`config.mk`:
```
export PLATFORM = ihp-sg13g2
export DESIGN_NAME = afe_spi_sequencer
export DESIGN_NICKNAME = d
export VERILOG_FILES = /design/src/rtl/afe_spi_sequencer.sv
export SDC_FILE = /design/constraint.sdc
export NUM_CORES = 1
export LEC_CHECK = 0
export BUFFER_PORTS_ARGS = -buffer_cell sg13g2_buf_2
export CAP_MARGIN = 15
export CORE_UTILIZATION = 26
export CTS_BUF_LIST = sg13g2_buf_16
export DETAILED_ROUTE_END_ITERATION = 16
export PLACE_DENSITY = 0.51
export SYNTH_ARGS = -nofsm -noshare
export SYNTH_HDL_FRONTEND = slang
export SYNTH_SLANG_ARGS = --single-unit
```
`constraint.sdc`:
```
create_clock -name clk -period 2.21 [get_ports clk]
set_clock_uncertainty 0.2 [all_clocks]
set_input_delay 0.1105 -clock clk [delete_from_list [all_inputs] [get_ports clk]]
set_output_delay 0.1105 -clock clk [all_outputs]
set_load 0.05 [all_outputs]
```
`src/rtl/afe_spi_sequencer.sv`:
```
// Walks a registered command ROM and shifts each 20-bit payload to the AFE (SPI mode 0).
// Define AFE_SEQ_RESERVED_ERR_EN to flag reserved opcodes on error instead of ending quietly.
module afe_spi_sequencer #(
  parameter int CLK_DIV = 4,
  parameter int CS_GAP  = 8
) (
  input  logic        clk,
  input  logic        reset_n,
  input  logic        start,
  output logic [7:0]  rom_address,
  input  logic [23:0] rom_command,
  output logic        busy,
  output logic        done,
  output logic        error,
  output logic [7:0]  cmd_count,
  output logic        spi_cs_n,
  output logic        spi_sclk,
  output logic        spi_mosi
);

  typedef enum logic [2:0] {
    IDLE, FETCH, WAIT, DECODE, SHIFT, GAP, FINISH, ERR
  } state_t;

  localparam logic [7:0] DIV_LAST = 8'(CLK_DIV - 1);
  localparam logic [7:0] GAP_LAST = 8'(CS_GAP - 1);
  localparam logic [5:0] PH_LAST  = 6'd40;

`ifdef AFE_SEQ_RESERVED_ERR_EN
  localparam state_t RSV_NEXT = ERR;
  logic err_q;
  assign error = err_q;
`else
  localparam state_t RSV_NEXT = FINISH;
  assign error = 1'b0;
`endif

  state_t      state;
  logic [23:0] cmd_q;
  logic [19:0] shreg;
  logic [7:0]  div_cnt;
  logic [7:0]  gap_cnt;
  logic [5:0]  phase;
  logic [3:0]  op;

  assign op = cmd_q[23:20];

  // Frame = 41 half-phases: 20 low/high pairs plus a trailing low before cs_n rises.
  always_ff @(posedge clk or negedge reset_n) begin
    if (!reset_n) begin
      state       <= IDLE;
      rom_address <= '0;
      busy        <= 1'b0;
      done        <= 1'b0;
`ifdef AFE_SEQ_RESERVED_ERR_EN
      err_q       <= 1'b0;
`endif
      cmd_count   <= '0;
      spi_cs_n    <= 1'b1;
      spi_sclk    <= 1'b0;
      spi_mosi    <= 1'b0;
      cmd_q       <= '0;
      shreg       <= '0;
      div_cnt     <= '0;
      gap_cnt     <= '0;
      phase       <= '0;
    end else begin
      unique case (state)
        IDLE: begin
          if (start) begin
            state       <= FETCH;
            rom_address <= '0;
            cmd_count   <= '0;
            done        <= 1'b0;
`ifdef AFE_SEQ_RESERVED_ERR_EN
            err_q       <= 1'b0;
`endif
            busy        <= 1'b1;
          end
        end
        FETCH: state <= WAIT;
        WAIT: begin
          cmd_q <= rom_command;
          state <= DECODE;
        end
        DECODE: begin
          unique case (1'b1)
            (op == 4'h1): begin
              state    <= SHIFT;
              spi_cs_n <= 1'b0;
              spi_sclk <= 1'b0;
              spi_mosi <= cmd_q[19];
              shreg    <= {cmd_q[18:0], 1'b0};
              div_cnt  <= '0;
              phase    <= '0;
            end
            (op == 4'h0): state <= FINISH;
            default:      state <= RSV_NEXT;
          endcase
        end
        SHIFT: begin
          if (div_cnt == DIV_LAST) begin
            div_cnt <= '0;
            if (phase == PH_LAST) begin
              spi_cs_n  <= 1'b1;
              cmd_count <= cmd_count + 8'd1;
              gap_cnt   <= '0;
              state     <= GAP;
            end else begin
              phase    <= phase + 6'd1;
              spi_sclk <= ~spi_sclk;
              if (spi_sclk) begin
                spi_mosi <= shreg[19];
                shreg    <= {shreg[18:0], 1'b0};
              end
            end
          end else begin
            div_cnt <= div_cnt + 8'd1;
          end
        end
        GAP: begin
          if (gap_cnt == GAP_LAST) begin
            if (rom_address == 8'hFF) begin
              state <= FINISH;
            end else begin
              rom_address <= rom_address + 8'd1;
              state       <= FETCH;
            end
          end else begin
            gap_cnt <= gap_cnt + 8'd1;
          end
        end
        FINISH: begin
          busy  <= 1'b0;
          done  <= 1'b1;
          state <= IDLE;
        end
        ERR: begin
          busy  <= 1'b0;
          done  <= 1'b0;
`ifdef AFE_SEQ_RESERVED_ERR_EN
          err_q <= 1'b1;
`endif
          state <= IDLE;
        end
      endcase
    end
  end

endmodule
```
==> results of run 1 <==
## cells by family (layout without fill, tap and decap cells)
kind of cell | count (synthesis) | in the layout
other | 1 | 1
muxes | 27 | 27
buffers and inverters | 77 | 173
and+or+nand+nor | 177 | 177
DFF | 89 | 89
AOI/OAI and AO/OA | 113 | 113
xor gates and xnor gates | 3 | 3
## power by group through the flow
| stage | sequential, W | combinational [W] | clock, W |
|---|---|---|---|
| 4_1_cts | 0.00321 | 0.00132 | 0.00167 |
| 2_1_floorplan | 0.00322 | 0.000956 | 0 |
| 3_3_place_gp | 0.00322 | 0.00126 | 0 |
| 5_1_grt | 0.00325 | 0.00146 | 0.00173 |
| 6_report | 0.00320 | 0.00131 | 0.00164 |
| 3_5_place_dp | 0.00322 | 0.00129 | 0 |
## tightest hold or removal path, delay by kind of cell, from the launching register on
kind            cells  cell delay, ns
compound gates      2            0.08
flops               1            0.18
## flip-flops by register name, summed over array words and instances (netlist names), 3 cells and up
signal	count
cmd_count	8
cmd_q	24
div_cnt	8
gap_cnt	8
phase	6
rom_address	8
shreg	19
state	3
## layer usage
layer / part of all wire / global-route usage / vias up
Metal2: 0.49 / 0.104 / 1674
Metal4: 0.018 / 0 / 0
Metal3: 0.49 / 0.0794 / 61
Metal5: 0 / 0 / -
Metal1: - / - / 1946
## layout by cell type, fill, tap and decap left out, drive strengths merged, types with 14 or more instances in the layout
cell,n
dfrbpq,89
and2,15
mux2,27
o21ai,64
dlygate4sd3,26
nor2,26
nand3,24
a21oi,14
a22oi,25
nand2,27
nand2b,28
inv,44
buf,103
## metrics by stage
stage | hold WS, ns | area, um2 | util | power, W | setup slack, ns
6_report | 0.0934 | 9840 | 0.318 | 0.00615 | 0.422
5_1_grt | 0.112 | 9840 | 0.318 | 0.00644 | 0.267
4_1_cts | 0.0954 | 9840 | 0.318 | 0.00620 | 0.429
3_5_place_dp | 0.0878 | 8600 | 0.278 | 0.00451 | 0.433
3_3_place_gp | 0.0870 | 8600 | 0.278 | 0.00448 | 0.450
2_1_floorplan | 0.00751 | 8280 | - | 0.00418 | 0.798
## worst paths after layout
kind,startpoint,end
min in group asynchronous,reset_n,cmd_q[20]
hold reg to reg,gap_cnt[2],gap_cnt[2]
setup / recovery,phase[4],shreg[13]
setup reg to reg,phase[4],shreg[13]
max in group asynchronous,reset_n,cmd_count[2]
hold / removal,gap_cnt[2],gap_cnt[2]
## repair_timing
item | CTS | global route
hold endpoints to repair | 31 | 0
setup buffers | 0 | 0
hold buffers | 26 | 0
## final cells by class
| cell class | instances | area [um2] | area share |
|---|---|---|---|
| Multi-Input combinational cell | 320 | 3320 | 0.338 |
| Tie cell | 1 | 7.26 | 0.000738 |
| Clock inverter | 7 | 38.1 | 0.00387 |
| Clock buffer | 17 | 771 | 0.0784 |
| Inverter | 37 | 201 | 0.0205 |
| Sequential cell | 89 | 4360 | 0.443 |
| Timing Repair Buffer | 112 | 1130 | 0.115 |
==> results.sh, run 1 <==
export IMPL_status="complete, but fails checks"
export IMPL_violations="max-fanout violations"
export IMPL_synth_seq_cells=89
export IMPL_yosysUniqueCellTypes=33
export IMPL_synth_seq_area_share=0.527
export IMPL_dieArea_mm2=0.0456
export IMPL_vdd_ir_drop_max_v=0.00721
export IMPL_start_util=0.267
export IMPL_globalplace_congestion=0.502
export IMPL_hold_viol=0
export IMPL_grt_pass1_vias=3829
export IMPL_p_switching_w=0.00150
export IMPL_wl_metal2_mm=7.43
export IMPL_reg2regPathDepth=6
export IMPL_crit_type="flop to flop"
export IMPL_drv_fanout=1
export IMPL_htree_num_levels=4
export IMPL_yosys_area_top_type_share=0.527
export IMPL_grt_max_degree=17
export IMPL_avgSynthCellArea_um2=17.0
export IMPL_clk_latency_ns=0.22
export IMPL_crit_slowest_cell="nor4_2"
export IMPL_relSlewSlack=0.835
export IMPL_synth_compound_area_frac=0.134
export IMPL_pin_count=49
export IMPL_clock_path_buffers=2
export IMPL_cap_violations=0
export IMPL_io_buffers=47
export IMPL_final_cells=583
export IMPL_max_slew_worst_pin_slew_ns=0.414
export IMPL_place_inst=533
export IMPL_synth_area_mux_share=0.0592
export IMPL_grt_pass1_wl_mm=24.0
export IMPL_fin_nets=605
export IMPL_crit_family="simple AND/OR/NAND/NOR gates"
export IMPL_tns_ns=0
export IMPL_synthCells=487
export IMPL_internal_power_w=0.00465
export IMPL_grt_overflow_total=0
export IMPL_synth_comb_area_leader="simple AND/OR/NAND/NOR gates"
export IMPL_max_stage_delay_ns=0.32
export IMPL_vias_per_cell=6.31
export IMPL_antenna_found_initial=0
export IMPL_wl_metal4_um=268
export IMPL_endpoint_kind="flop"
export IMPL_final_period_utilization=0.809
export IMPL_num_vias=3681
export IMPL_fill_cells=1996
export IMPL_fmax_ghz=0.559
export IMPL_start_kind="flop"
export IMPL_hpwl_mm=11.1
export IMPL_cp_arrival_ns=1.67
export IMPL_wl_metal3_mm=7.46
export IMPL_yosys_area_top_type="dfrbpq_1"
export IMPL_yosys_top_cells_count="dfrbpq_1, o21ai_1, inv_1"
export IMPL_clock_root_buffer="buf_16"
export IMPL_seq_power_share=0.520
export IMPL_drt_iter0_drc=158
export IMPL_crit_cells=6
export IMPL_power_leakage_nw=1390
export IMPL_final_layout_size_suffix_gt1_frac=0.122
export IMPL_finalMaxSlewViolations=0
export IMPL_worstHoldPathType="flop to flop"
export IMPL_dr_pass1_iters=4
export IMPL_combPwrFrac=0.213
export IMPL_crit_fanout=8
export IMPL_ant_nets=0
export IMPL_cts_tree="done"
export IMPL_clkPwrFrac=0.267
export IMPL_grtUsageTotal=0.0452
export IMPL_path_buf_inv=1
export IMPL_cts_buffers=17
export IMPL_regToRegSetupSlack_ns=0.42
export IMPL_synthTopCellsByArea="dfrbpq_1, o21ai_1, mux2_1"
export IMPL_synthXorXnorAreaFrac=0.00526
export IMPL_fin_crit_ns=1.79
export IMPL_ctsResizeCount=0
export IMPL_yosysWarnings=1
export IMPL_switching_share=0.244
export IMPL_rows=46
export IMPL_die_w_um=213
export IMPL_ys_flop_type="dfrbpq_1"
export IMPL_area_growth_pct=18.8
export IMPL_drc_errors=0
export IMPL_min_path_cells=2
export IMPL_cts_clk_slew_worst_paths_ns=0.03
export IMPL_coreArea_mm2=0.0310
export IMPL_cellPowerDensity_mw_per_mm2=625
export IMPL_yosysMostFrequentCell="dfrbpq_1"
export IMPL_taps=0
export IMPL_cts_sinks=89
export IMPL_rsz0062_at_grt="false"
export IMPL_die_h_um=213
export IMPL_antenna_cells=0
export IMPL_syn_nets=514
export IMPL_finalSetupViolCount=0
export IMPL_synth_simple_gate_area_frac=0.203
export IMPL_syn_area_mm2=0.00828
export IMPL_crit_chain="nand2b_2 > nor4_2 > nor3_2 > o21ai_1 > buf_1 > a22oi_1"
export IMPL_wirelength_mm=15.2
export IMPL_crit_required_ns=2.09
export IMPL_post_drt_wl_per_cell_um=26.0
No activity file was read; power rests on OpenSTA's default activity.
==> run 2: changes to the inputs <==
--- a/config.mk
+++ b/config.mk
@@ -5,6 +5,7 @@
 export SDC_FILE = /design/constraint.sdc
 export NUM_CORES = 1
 export LEC_CHECK = 0
+export ABC_AREA = 1
 export BUFFER_PORTS_ARGS = -buffer_cell sg13g2_buf_2
 export CAP_MARGIN = 15
 export CORE_UTILIZATION = 26
==> constraint.sdc (replaced) <==
create_clock -name clk -period 1.7 [get_ports clk]
set_clock_uncertainty 0.2 [all_clocks]
set_input_delay 0.085 -clock clk [delete_from_list [all_inputs] [get_ports clk]]
set_output_delay 0.085 -clock clk [all_outputs]
set_load 0.05 [all_outputs]
==> run 2 against run 1 <==
The run still ends with max-fanout violations unresolved. Die area shrank 5.0%. Area after synthesis shrank 6.0%. Utilization grew 1.4 points. Largest cell class unchanged. Register-to-register slack lost 0.28 ns. Routed wire length shrank 8.0%. Non-clock buffer count grew 15. Clock power grew 29%. Sequential power shrank 12%. Largest power group unchanged. Critical path type unchanged. Via count shrank 5.6%. Power shrank 18%.
==> results.sh, run 2 <==
export IMPL_grt_overflow_total=0
export IMPL_endpoint_kind="flop"
export IMPL_synth_comb_area_leader="simple AND/OR/NAND/NOR gates"
export IMPL_clock_path_buffers=2
export IMPL_drc_errors=0
export IMPL_vias_per_cell=5.69
export IMPL_worstHoldPathType="input port to flop"
export IMPL_grt_pass1_vias=3637
export IMPL_synthCells=477
export IMPL_antenna_found_initial=0
export IMPL_synth_simple_gate_area_frac=0.232
export IMPL_tns_ns=0
export IMPL_status="complete, but fails checks"
export IMPL_pin_count=49
export IMPL_clock_root_buffer="buf_16"
export IMPL_start_kind="flop"
export IMPL_cts_sinks=89
export IMPL_dr_pass1_iters=4
export IMPL_synth_seq_cells=89
export IMPL_cts_clk_slew_worst_paths_ns=0.03
export IMPL_final_cell_mix="nand2_1, dfrbpq_1, o21ai_1"
export IMPL_syn_nets=504
export IMPL_area_growth_pct=24.9
export IMPL_rows=45
export IMPL_violations="max-fanout violations"
export IMPL_fmax_ghz=0.643
export IMPL_ctsResizeCount=0
export IMPL_post_drt_wl_per_cell_um=22.8
export IMPL_start_util=0.266
export IMPL_place_ws_ns=0.0734
export IMPL_avgSynthCellArea_um2=16.3
export IMPL_globalplace_congestion=0.474
export IMPL_final_layout_size_suffix_gt1_frac=0.141
export IMPL_drv_fanout=1
export IMPL_htree_num_levels=4
export IMPL_grtUsageTotal=0.0453
export IMPL_holdWs_ns=0.0287
export IMPL_reg_top3="cmd_q: 24 flops, shreg: 19 flops"
export IMPL_cellPowerDensity_mw_per_mm2=521
export IMPL_crit_type="flop to flop"
export IMPL_mostFrequentLayoutCell="nand2_1"
export IMPL_yosys_area_top_type="dfrbpq_1"
export IMPL_finalMaxSlewViolations=0
export IMPL_ant_nets=0
export IMPL_fin_crit_ns=1.56
export IMPL_crit_required_ns=1.58
export IMPL_synth_seq_area_share=0.560
export IMPL_clk_latency_ns=0.22
export IMPL_hpwl_mm=10.5
export IMPL_power_leakage_nw=1280
export IMPL_yosysMostFrequentCell="nand2_1"
export IMPL_dieArea_mm2=0.0433
export IMPL_synth_area_mux_share=0.0536
export IMPL_design_area_mm2=0.00972
export IMPL_finalSetupViolCount=0
export IMPL_drt_iter0_drc=172
export IMPL_yosys_top_cells_count="nand2_1, dfrbpq_1, o21ai_1, nor2_1, inv_1"
export IMPL_largest_register_ff_count=24
export IMPL_yosysUniqueCellTypes=27
export IMPL_syn_area_mm2=0.00779
export IMPL_yosys_area_top_type_share=0.560
export IMPL_hold_viol=0
export IMPL_synth_compound_area_frac=0.0983
export IMPL_die_h_um=208
export IMPL_ys_flop_type="dfrbpq_1"
export IMPL_regMostFlops="cmd_q"
export IMPL_relSlewSlack=0.898
export IMPL_yosysWarnings=1
export IMPL_fin_nets=633
export IMPL_cts_buffers=17
export IMPL_coreArea_mm2=0.0293
export IMPL_grt_max_degree=17
export IMPL_rsz0062_at_grt="false"
export IMPL_synthXorXnorAreaFrac=0.00746
export IMPL_taps=0
export IMPL_cap_violations=0
export IMPL_antenna_cells=0
export IMPL_vdd_ir_drop_max_v=0.00827
export IMPL_grt_pass1_wl_mm=22.6
export IMPL_die_w_um=208
export IMPL_final_period_utilization=0.915
export IMPL_num_vias=3476
export IMPL_fill_cells=1915
export IMPL_wirelength_mm=13.9
export IMPL_max_slew_worst_pin_slew_ns=0.255
export IMPL_cp_arrival_ns=1.44
export IMPL_dpl_cell_area_mm2=0.00845
export IMPL_crit_fanout=8
export IMPL_fin_ws_ns=0.144
export IMPL_synthTopCellsByArea="dfrbpq_1, nand2_1, o21ai_1"
export IMPL_cts_tree="done"
export IMPL_io_buffers=47
==> run 2: worst max-delay path: stages (launching register included) <==
cell      delay [ns]
dfrbpq_1        0.22
nor2_2          0.11
inv_2           0.07
nor2_2          0.07
inv_2           0.08
nor2_2          0.09
nand2_2         0.09
nand2_2         0.08
nand2_2         0.07
buf_8           0.09
buf_1           0.12
o21ai_1         0.12
==> run 2: logic make-up (layout without fill, tap and decap cells) <==
kind of cell              after synthesis  in the layout
muxes                                  23             23
other                                   1              1
AOI/OAI and AO/OA                      83             83
xor gates and xnor gates                4              4
buffers and inverters                  57            191
and+or+nand+nor                       220            220
DFF                                    89             89
==> run 2: area by class of cell <==
class                      instances  area (um2)  share of cell area
sequential                        89        4360               0.448
multi-input combinational        330        3050               0.313
timing repair buffer             127        1270               0.131
clock buffer                      17         771              0.0793
inverter                          40         229              0.0235
clock inverter                     7        38.1             0.00392
tie                                1        7.26            0.000746
==> run 2: routing by layer <==
layer | part of all wire | routed length (um) | global-route usage | vias to the layer above
Metal1 | - | - | - | 1898
Metal4 | 0.014 | 197 | 0 | 0
Metal2 | 0.50 | 7040 | 0.107 | 1542
Metal5 | 0 | 0 | 0 | -
Metal3 | 0.48 | 6710 | 0.0772 | 36
==> run 2: stage by stage <==
| step | total power (W) | utilization | instances |
|---|---|---|---|
| 4_1_cts | 0.00511 | 0.330 | 605 |
| 5_1_grt | 0.00520 | 0.332 | 611 |
| 3_5_place_dp | 0.00294 | 0.288 | 556 |
| 6_report | 0.00506 | 0.332 | 611 |
| 2_1_floorplan | 0.00288 | - | 477 |
| 3_3_place_gp | 0.00294 | 0.288 | 556 |
==> run 2: final timing paths <==
check	startpoint	to	slack [ns]	depth (start not counted)
max reg2reg	state[0]	shreg[17]	0.14	11
max in group asynchronous	reset_n	phase[3]	0.50	4
min	start	state[2]	0.03	4
min in group asynchronous	reset_n	shreg[16]	0.27	2
max	state[0]	shreg[17]	0.14	11
min reg2reg	shreg[3]	shreg[3]	0.08	2
==> run 2: timing repair <==
action,CTS,global route
setup buffers,0,6
endpoints found under the hold margin,26,0
endpoints found under the setup margin,0,17
hold buffers,25,0
==> run 2: where the power goes <==
| part | switching [W] | internal, W |
|---|---|---|
| Combinational | 0.0000526 | 0.0000676 |
| Sequential | 0.0000113 | 0.00282 |
| Clock | 0.000656 | 0.00145 |
| Total | 0.000720 | 0.00434 |
